[src/rtl/aes128_encr_round_ctrl.sv]
`timescale 1ns/1ps
`default_nettype none
// ============================================================================
//  Module      : aes128_encr_round_ctrl
//  Description : Iterative AES-128 encryption round sequencer. Performs the
//                initial AddRoundKey on the accepted plaintext, then issues NR
//                passes through a shared registered round stage, indexing the
//                round key for each pass and flagging the final
//                (no-MixColumns) pass.
//  Revision    : 1.0 - initial release
// ============================================================================
module aes128_encr_round_ctrl #(
  parameter int NR        = 10,
  parameter int STAGE_LAT = 1,
  parameter int KIDX_W    = 4
) (
  input  logic              clk,
  input  logic              rst,
  input  logic              i_start,
  input  logic              i_abort,
  input  logic [127:0]      i_plaintext,
  output logic              o_ready,
  output logic              o_busy,
  output logic              o_done,
  output logic [127:0]      o_ciphertext,
  output logic [KIDX_W-1:0] o_key_idx,
  input  logic [127:0]      i_key_in,
  output logic              o_rnd_valid,
  output logic              o_rnd_last,
  output logic [127:0]      o_rnd_data_out,
  output logic [127:0]      o_rnd_key_out,
  input  logic [127:0]      i_rnd_data_in
);

  localparam int RND_W  = $clog2(NR + 1);
  localparam int WCNT_W = $clog2(STAGE_LAT + 1);

  typedef enum logic [1:0] {
    S_IDLE  = 2'd0,
    S_ISSUE = 2'd1,
    S_WAIT  = 2'd2
  } state_t;

  state_t              r_state;
  state_t              w_state_nxt;
  logic [RND_W-1:0]    r_round;
  logic [WCNT_W-1:0]   r_wcnt;
  logic [127:0]        r_state_reg;
  logic [127:0]        r_ciphertext;
  logic                r_done;

  logic                w_accept;
  logic                w_capture;
  logic                w_abort_busy;
  logic                w_round_is_last;
  logic                w_wait_last;

  assign w_round_is_last = (r_round == RND_W'(NR));
  assign w_wait_last     = (r_wcnt == WCNT_W'(1));

  // Next-state decode plus the strobes that steer the datapath registers.
  always_comb begin
    w_state_nxt  = r_state;
    w_accept     = 1'b0;
    w_capture    = 1'b0;
    w_abort_busy = 1'b0;
    case (r_state)
      S_IDLE: begin
        // abort has priority over a simultaneous start request
        if (i_start && !i_abort) begin
          w_accept    = 1'b1;
          w_state_nxt = S_ISSUE;
        end
      end
      S_ISSUE: begin
        if (i_abort) begin
          w_abort_busy = 1'b1;
          w_state_nxt  = S_IDLE;
        end else begin
          w_state_nxt = S_WAIT;
        end
      end
      S_WAIT: begin
        if (i_abort) begin
          w_abort_busy = 1'b1;
          w_state_nxt  = S_IDLE;
        end else if (w_wait_last) begin
          w_capture   = 1'b1;
          w_state_nxt = w_round_is_last ? S_IDLE : S_ISSUE;
        end
      end
      default: begin
        w_state_nxt = S_IDLE;
      end
    endcase
  end

  // FSM state register.
  always_ff @(posedge clk or posedge rst) begin
    if (rst) begin
      r_state <= S_IDLE;
    end else begin
      r_state <= w_state_nxt;
    end
  end

  // Round counter, stage wait counter, cipher state and result registers.
  always_ff @(posedge clk or posedge rst) begin
    if (rst) begin
      r_round      <= '0;
      r_wcnt       <= '0;
      r_state_reg  <= '0;
      r_ciphertext <= '0;
      r_done       <= 1'b0;
    end else begin
      r_done <= 1'b0;

      if (w_accept) begin
        // initial AddRoundKey uses round key 0 (key_idx is 0 in IDLE)
        r_state_reg <= i_plaintext ^ i_key_in;
        r_round     <= RND_W'(1);
      end

      if (r_state == S_ISSUE) begin
        r_wcnt <= WCNT_W'(STAGE_LAT);
      end else if (r_state == S_WAIT && !w_wait_last) begin
        r_wcnt <= r_wcnt - WCNT_W'(1);
      end

      if (w_capture) begin
        if (w_round_is_last) begin
          r_ciphertext <= i_rnd_data_in;
          r_done       <= 1'b1;
          r_round      <= '0;
        end else begin
          r_state_reg <= i_rnd_data_in;
          r_round     <= r_round + RND_W'(1);
        end
      end

      if (w_abort_busy) begin
        r_round <= '0;
      end
    end
  end

  assign o_ready        = (r_state == S_IDLE);
  assign o_busy         = (r_state == S_ISSUE) || (r_state == S_WAIT);
  assign o_done         = r_done;
  assign o_ciphertext   = r_ciphertext;
  // key index stays on the current round through WAIT: the stage applies its
  // AddRoundKey after its output register, so the key must be stable to capture
  assign o_key_idx      = (r_state == S_IDLE) ? '0 : KIDX_W'(r_round);
  assign o_rnd_valid    = (r_state == S_ISSUE);
  assign o_rnd_last     = o_busy && w_round_is_last;
  assign o_rnd_data_out = r_state_reg;
  assign o_rnd_key_out  = i_key_in;

endmodule
`default_nettype wire
[config.mk]
export PLATFORM = ihp-sg13g2
export DESIGN_NAME = aes128_encr_round_ctrl
export DESIGN_NICKNAME = d
export VERILOG_FILES = /design/src/rtl/aes128_encr_round_ctrl.sv
export SDC_FILE = /design/constraint.sdc
export NUM_CORES = 1
export LEC_CHECK = 0
export BUFFER_PORTS_ARGS = -buffer_cell sg13g2_buf_4
export CORE_MARGIN = 22
export CORE_UTILIZATION = 25
export CTS_CLUSTER_SIZE = 6
export DETAILED_ROUTE_END_ITERATION = 8
export HOLD_SLACK_MARGIN = 0.05
export PLACE_DENSITY = 0.47
export SYNTH_ARGS = -nofsm -noshare
export SYNTH_HDL_FRONTEND = slang
export SYNTH_SLANG_ARGS = --single-unit
export TNS_END_PERCENT = 100
[constraint.sdc]
create_clock -name clk -period 16.2 [get_ports clk]
set_input_delay 1.62 -clock clk [delete_from_list [all_inputs] [get_ports clk]]
set_output_delay 1.62 -clock clk [all_outputs]
set_load 0.02 [all_outputs]
# After elaboration in Yosys (flattened, before gate mapping)
# Cells that the tools add are included.
# totals
regBits	264
mem_bits_rw	0
rom_bits	0
out_inout_bits	393
memories	0
inputBits	388
latch_bits	0
word_cells	51
# classes
bitwise	1
shifts	0
n_mux	25
n_reduce_logical	12
eq_ne	5
magnitude_cmp	0
addsub	2
div	0
multipliers	0
# ops
cell	count
$mux W128	3
$xor A128 B128 Y128	1
$mux W4	5
$mux W1	12
$mux W2	4
$pmux W2 S3	1
$add A4 B1 Y4 const B	1
$eq A4 B4 Y1 const B	1
$reduce_and A2 Y1	2
$logic_and A1 B1 Y1	3
$ne A3 B3 Y1 const B	1
$reduce_bool A3 Y1	1
$eq A2 B1 Y1 const B	1
$eq A2 B2 Y1 const B	1
$logic_not A1 Y1	2
$logic_not A2 Y1	1
$ne A2 B1 Y1 const B	1
$reduce_bool A2 Y1	1
$reduce_or A2 Y1	1
$logic_or A1 B1 Y1	1
$sub A1 B1 Y1 const B	1

# Depth between registers and ports, before layout
# Gate-level depths: netlist of run 1.
# depth
word_depth	7
depth_mapped	9
depth_no_buf	5

# Worst setup path before layout of run 1
# Ideal clock, no wire load.
# synth_path
path_type	input to output
start	input i_key_in[0]
end	output o_rnd_key_out[0]
arrival_time_ns	1.717
path_buffers	1
required_time_ns	14.580
cell_stages	1
setup_slack_ns	12.863
path_cell_list	buf_1
# synth_rtl
element	line	source
start: declaration	27	input logic [127:0] i_key_in,
end: declaration	31	output logic [127:0] o_rnd_key_out,
# No word-level cell between the ends.

# Worst setup path in the final report of run 1
# layout_path
start	input i_abort
end	register r_state_reg[51], in the netlist o_rnd_data_out[51]
# layout_between
elab_chain_len	7
elab_cells_between_ends	9
classes_between	mux (7); reduce/logical (2)
# layout_rtl
element	line	source
start: declaration	20	input logic i_abort,
$logic_not A1 Y1	70	if (i_start && !i_abort) begin
$logic_and A1 B1 Y1	70	
$mux W1	70	
$mux W1	67	case (r_state)
$mux W128	118	if (w_accept) begin
$mux W128	131	if (w_round_is_last) begin
$mux W128 *	130	if (w_capture) begin
end signal: assignment	120	r_state_reg <= i_plaintext ^ i_key_in;
end signal: assignment	136	r_state_reg <= i_rnd_data_in;
end: declaration	48	logic [127:0] r_state_reg;
# Every way passes the cells marked *; elsewhere a longest branch is shown, timed or not.
# A chain may end at the register's enable or synchronous reset.

==> results of run 1 <==
[path summary, 6_finish.rpt]
| kind | to | slack [ps] | cells past startpoint |
|---|---|---|---|
| setup / recovery | o_rnd_data_out[51]$_DFF_PP0_ | 12340 | 11 |
| setup reg to reg | o_rnd_data_out[51]$_DFF_PP0_ | 13610 | 9 |
| min in group asynchronous | o_rnd_data_out[13]$_DFF_PP0_ | 1660 | 2 |
| hold reg to reg | o_ciphertext[113]$_DFFE_PP0P_ | 320 | 1 |
| max in group asynchronous | o_rnd_data_out[76]$_DFF_PP0_ | 13120 | 8 |
| hold / removal | o_ciphertext[113]$_DFFE_PP0P_ | 320 | 1 |
[placed cells by master, fill, tap and decap left out, drive strengths merged]
cell,netlist,layout
nand2,3,3
or2,2,2
nor3,1,1
nor2,4,4
o21ai,4,4
xor2,128,128
a21oi,2,2
mux2,384,384
and2,2,2
a22oi,3,3
a21o,5,5
nand3b,2,2
nor4,1,1
inv,5,5
nand2b,8,8
buf,176,940
nor2b,9,9
dfrbpq,264,264
[kinds of logic after synthesis]
kind of cell	Yosys count	share of synthesized area [%]
XOR/XNOR	128	7.71
flip-flops	264	53.6
buffers and inverters	181	7.86
AND/OR/NAND/NOR	32	1.26
AO/OA/AOI/OAI	14	0.624
multiplexers	384	28.9
[per-stage QoR]
| step | hold WS, ps | setup WS [ps] | utilization (%) |
|---|---|---|---|
| after floorplan | 315 | 9910 | - |
| after global placement | 312 | 12140 | 36.2 |
| after detailed placement | 312 | 12000 | 36.2 |
| final | 315 | 12340 | 38.9 |
| after CTS | 320 | 12360 | 38.9 |
| after global routing | 323 | 12170 | 38.9 |
[report_power, final]
part,switching [mW],internal (mW)
Clock,0.224,0.510
Combinational,0.198,0.268
Sequential,0.0395,1.02
Total,0.462,1.79
[critical path: cells and delay by family]
family	cells	cell delay [ps]
simple gates	2	490
buf+inv	7	1580
mux	2	330
[area by class of cell]
class | instances | area, um^2 | share of cell area, %
Inverter | 5 | 39.9 | 0.108
Timing Repair Buffer | 883 | 12100 | 32.7
Sequential cell | 264 | 12900 | 35.0
Clock buffer | 57 | 2590 | 7.01
Multi-Input combinational cell | 558 | 9280 | 25.1
[metal layers]
metal / global-route usage, % / up-vias
Metal5: 0 / -
Metal1: - / 5083
Metal4: 0 / 0
Metal2: 15.9 / 4459
Metal3: 16.1 / 16
==> flow_metrics.py, run 1 <==
metrics = {
    "run_status": {
        "status": "finished clean",
    },
    "power": {
        "cellPowerDensity_nw_per_um2": 61.3,
        "max-vdd-ir-drop_v": 0.000930,
        "total_power_mw": 2.26,
        "p_leak_nw": 3990,
    },
    "timing": {
        "fin_worst_skew_ps": 9.62,
        "relSlewSlack_pct": 81.0,
        "finalCritPeriodShare_pct": 23.8,
        "drv_fanout": 0,
        "fmax_mhz": 259,
        "final-hold-violation-count": 0,
        "fin_setup_tns_ps": 0,
        "tightest_slew_ps": 476,
        "finalCriticalPeriod_ps": 3860,
        "drv_slew": 0,
        "rsz0062_at_grt": "false",
        "final-setup-viol-count": 0,
    },
    "placement": {
        "io_buffers": 780,
        "finalWeightedCongestion": 0.668,
        "dpl.hpwl_um": 68200,
        "placedInstanceArea_um2": 34300,
        "placedCellCount": 1710,
    },
    "layout": {
        "drive_gt1_share_pct": 47.7,
        "instances_no_fill": 1767,
        "area_delta_synth_final_pct": 53.1,
        "fin_nets": 2153,
        "finalInstanceArea_um2": 36900,
        "n_antenna_cell": 0,
        "fill_cells": 5753,
    },
    "die": {
        "num_rows": 81,
        "start_util_pct": 25.4,
        "fp.coreArea_um2": 94900,
        "dieArea_um2": 126000,
        "die_h_um": 355,
        "die_w_um": 355,
        "taps": 0,
        "ios": 781,
    },
    "route": {
        "dr.max_layer_used": "Metal4",
        "postRouteAntennaNets": 0,
        "drtPass1Iterations": 4,
        "dr_total_vias": 9558,
        "wl_metal3_um": 44200,
        "wl_metal4_um": 145,
        "drtIter0Drc": 235,
        "viasPerCell": 5.41,
        "drc": 0,
        "wl_metal2_um": 34300,
        "wire_per_inst_um": 44.5,
        "wl_um": 78700,
    },
    "critical_path": {
        "start_kind": "input pin",
        "cp_max_fo": 8,
        "slowest_delay_ps": 390,
        "worstPathArrival_ps": 4020,
        "cp_slowest_cell": "nor3_1",
        "reg2reg_from": "r_state[1]$_DFFE_PP0P_",
        "crit_path_end_kind": "register",
        "path_class": "in -> reg",
        "cp_common_cell": "buf_1",
        "cp-startpoint": "i_abort",
        "worstPathCellList": "buf_4, nand2b_1, nor3_1, buf_1, buf_1, buf_1, buf_1, buf_1, buf_1, mux2_1, mux2_1",
        "worst_ep_required_time_ps": 16360,
    },
    "synthesis": {
        "netlist.area_leader.share_pct": 53.6,
        "yosysMostFrequentCell": "mux2_1",
        "ys_warn_count": 1,
        "seq_area_frac_synth_pct": 53.6,
        "synth_area_leaders": "dfrbpq_1 (54%), mux2_1 (29%), xor2_1 (7.7%), buf_1 (3.9%), buf_8 (1.9%)",
        "yosys.area.top_type": "dfrbpq_1",
        "netlist_area_um2": 24100,
        "avgSynthCellArea_um2": 24.0,
        "ys.flop_type": "dfrbpq_1",
        "ys_ff_latch": 264,
        "synth_commonest_cells": "mux2_1 (384), dfrbpq_1 (264), buf_1 (129), xor2_1 (128), buf_4 (20)",
        "syn_nets": 1391,
        "synth_cells": 1003,
        "synth_cell_type_count": 27,
    },
    "clocking": {
        "cts_tree": "done",
        "cts_resized": 0,
        "clockBufferDepth": 3,
        "path_clk_slew_ps": 20,
        "cts-buffers-inserted": 53,
        "cts_root_buf": "buf_16",
        "cts_max_level": 3,
        "cts.sinks": 264,
        "post-cts-setup-buffers": 0,
        "ctsHoldBuffers": 0,
        "clock_latency_ps": 280,
    },
    "global_route": {
        "grt_pass1_wl_um": 108000,
        "grt_antenna_before_repair": 0,
        "grt_pass1_vias": 11500,
        "track_usage_pct": 8.02,
        "grt_max_degree": 9,
        "gr-total-overflow": 0,
    },
    "min_path": {
        "min-delay-start": "o_ciphertext[113]$_DFFE_PP0P_",
        "hp-class": "reg -> reg",
    },
    "job": {
        "max_cap_violations": 0,
    },
}
Power figures use the tool's default switching activity.
==> run 2: changes to the inputs <==
--- a/config.mk
+++ b/config.mk
@@ -11,7 +11,7 @@
 export CTS_CLUSTER_SIZE = 6
 export DETAILED_ROUTE_END_ITERATION = 8
 export HOLD_SLACK_MARGIN = 0.05
-export PLACE_DENSITY = 0.47
+export PLACE_DENSITY = 0.49
 export SYNTH_ARGS = -nofsm -noshare
 export SYNTH_HDL_FRONTEND = slang
 export SYNTH_SLANG_ARGS = --single-unit
==> constraint.sdc (replaced) <==
create_clock -name clk -period 3.1 [get_ports clk]
set_input_delay 0.31 -clock clk [delete_from_list [all_inputs] [get_ports clk]]
set_output_delay 0.31 -clock clk [all_outputs]
set_load 0.02 [all_outputs]
==> flow_metrics.py, run 2 (same netlist as run 1, synthesis figures left out) <==
metrics = {
    "global_route": {
        "grt_pass1_vias": 11500,
        "grt_pass1_wl_um": 107000,
        "grt_max_degree": 9,
        "grt_antenna_before_repair": 0,
        "track_usage_pct": 7.97,
        "gr-total-overflow": 0,
    },
    "die": {
        "fp.coreArea_um2": 94900,
        "dieArea_um2": 126000,
        "die_w_um": 355,
        "start_util_pct": 25.4,
        "num_rows": 81,
        "die_h_um": 355,
        "ios": 781,
        "taps": 0,
    },
    "timing": {
        "fin_setup_tns_ps": 0,
        "final-hold-violation-count": 0,
        "fin_worst_skew_ps": 7.08,
        "drv_slew": 0,
        "relSlewSlack_pct": 87.5,
        "rsz0062_at_grt": "false",
        "drv_fanout": 0,
        "tightest_slew_ps": 313,
        "finalCritPeriodShare_pct": 64.3,
        "finalCriticalPeriod_ps": 1990,
        "final-setup-viol-count": 0,
        "fmax_mhz": 502,
    },
    "route": {
        "wl_metal3_um": 44300,
        "wl_metal4_um": 141,
        "dr.max_layer_used": "Metal4",
        "drtIter0Drc": 227,
        "drc": 0,
        "wl_um": 78400,
        "wl_metal2_um": 34000,
        "wire_per_inst_um": 44.1,
        "viasPerCell": 5.38,
        "drtPass1Iterations": 4,
        "postRouteAntennaNets": 0,
        "dr_total_vias": 9559,
    },
    "layout": {
        "fin_util_pct": 39.0,
        "fill_cells": 5714,
        "layout_commonest_cell": "buf_4",
        "n_antenna_cell": 0,
        "final_cell_mix": "buf_4 (780), mux2_1 (384), dfrbpq_1 (264), xor2_1 (128), buf_1 (104)",
        "fin_nets": 2162,
        "drive_gt1_share_pct": 47.9,
        "area_delta_synth_final_pct": 53.4,
    },
    "critical_path": {
        "worstPathArrival_ps": 2160,
        "path_class": "reg -> reg",
        "cp_max_fo": 8,
        "crit_path_end_kind": "register",
        "reg2reg_depth": 8,
        "start_kind": "register",
        "worst_ep_required_time_ps": 3260,
    },
    "clocking": {
        "cts_root_buf": "buf_16",
        "path_clk_slew_ps": 20,
        "cts-buffers-inserted": 53,
        "clock_latency_ps": 280,
        "post-cts-setup-buffers": 0,
        "cts.sinks": 264,
        "ctsHoldBuffers": 0,
        "cts_max_level": 3,
        "cts_tree": "done",
        "clockBufferDepth": 3,
        "cts_resized": 0,
    },
    "min_path": {
        "hp-class": "in -> reg",
        "holdPathStages": 2,
    },
    "placement": {
        "io_buffers": 780,
        "dpl.hpwl_um": 68500,
        "finalWeightedCongestion": 0.683,
    },
    "power": {
        "max-vdd-ir-drop_v": 0.00487,
        "p_leak_nw": 3990,
        "cellPowerDensity_nw_per_um2": 319,
    },
    "job": {
        "max_cap_violations": 0,
    },
    "run_status": {
        "status": "finished clean",
    },
}
-- run 2: final cells by class --
class / count / area, um^2 / area share [%]
clock buffers: 57 / 2590 / 6.99
inverters: 5 / 41.7 / 0.113
multi-input cells: 558 / 9280 / 25.1
flip-flops and latches: 264 / 12900 / 35.0
repair buffers: 892 / 12100 / 32.8
-- run 2: through the flow --
| step | power [mW] | std cells | setup slack, ps | hold slack (ps) | instance area (um^2) |
|---|---|---|---|---|---|
| 3_5_place_dp | 8.01 | 1719 | 998 | 312 | 34400 |
| 5_1_grt | 12.2 | 1776 | 850 | 147 | 37000 |
| 6_report | 11.8 | 1776 | 1110 | 204 | 37000 |
| 3_3_place_gp | 8.02 | 1719 | 1060 | 311 | 34400 |
| 2_1_floorplan | 6.70 | 1003 | 327 | 315 | 24100 |
| 4_1_cts | 11.9 | 1776 | 1010 | 138 | 37000 |
-- run 2: path summary, 6_finish.rpt --
path | startpoint | endpoint | slack, ps
worst max-delay path | r_round[3]$_DFFE_PP0P_ | o_ciphertext[50]$_DFFE_PP0P_ | 1110
worst min-delay path | i_abort | r_round[0]$_DFFE_PP0P_ | 200
worst max register to register | r_round[3]$_DFFE_PP0P_ | o_ciphertext[50]$_DFFE_PP0P_ | 1110
worst min register to register | o_ciphertext[123]$_DFFE_PP0P_ | o_ciphertext[123]$_DFFE_PP0P_ | 320
max in group asynchronous | rst | o_ciphertext[114]$_DFFE_PP0P_ | 1830
min in group asynchronous | rst | o_ciphertext[36]$_DFFE_PP0P_ | 440
-- run 2: layer usage --
metal,global-route usage [%],vias to the layer above
Metal1,-,5107
Metal3,16.1,13
Metal4,0,0
Metal2,15.7,4439
Metal5,0,-
-- run 2: critical path, cell delays in order (launching register included) --
cell and delay (ps):
dfrbpq_1 230, nor2b_2 140, nand3b_1 210, nand2b_1 290, buf_1 240, buf_1 180
buf_1 190, buf_1 210, mux2_1 170
-- run 2: power breakdown --
part / internal, mW / switching [mW]
sequential: 5.31 / 0.206
combinational: 1.40 / 1.03
clock: 2.67 / 1.17
total: 9.38 / 2.40
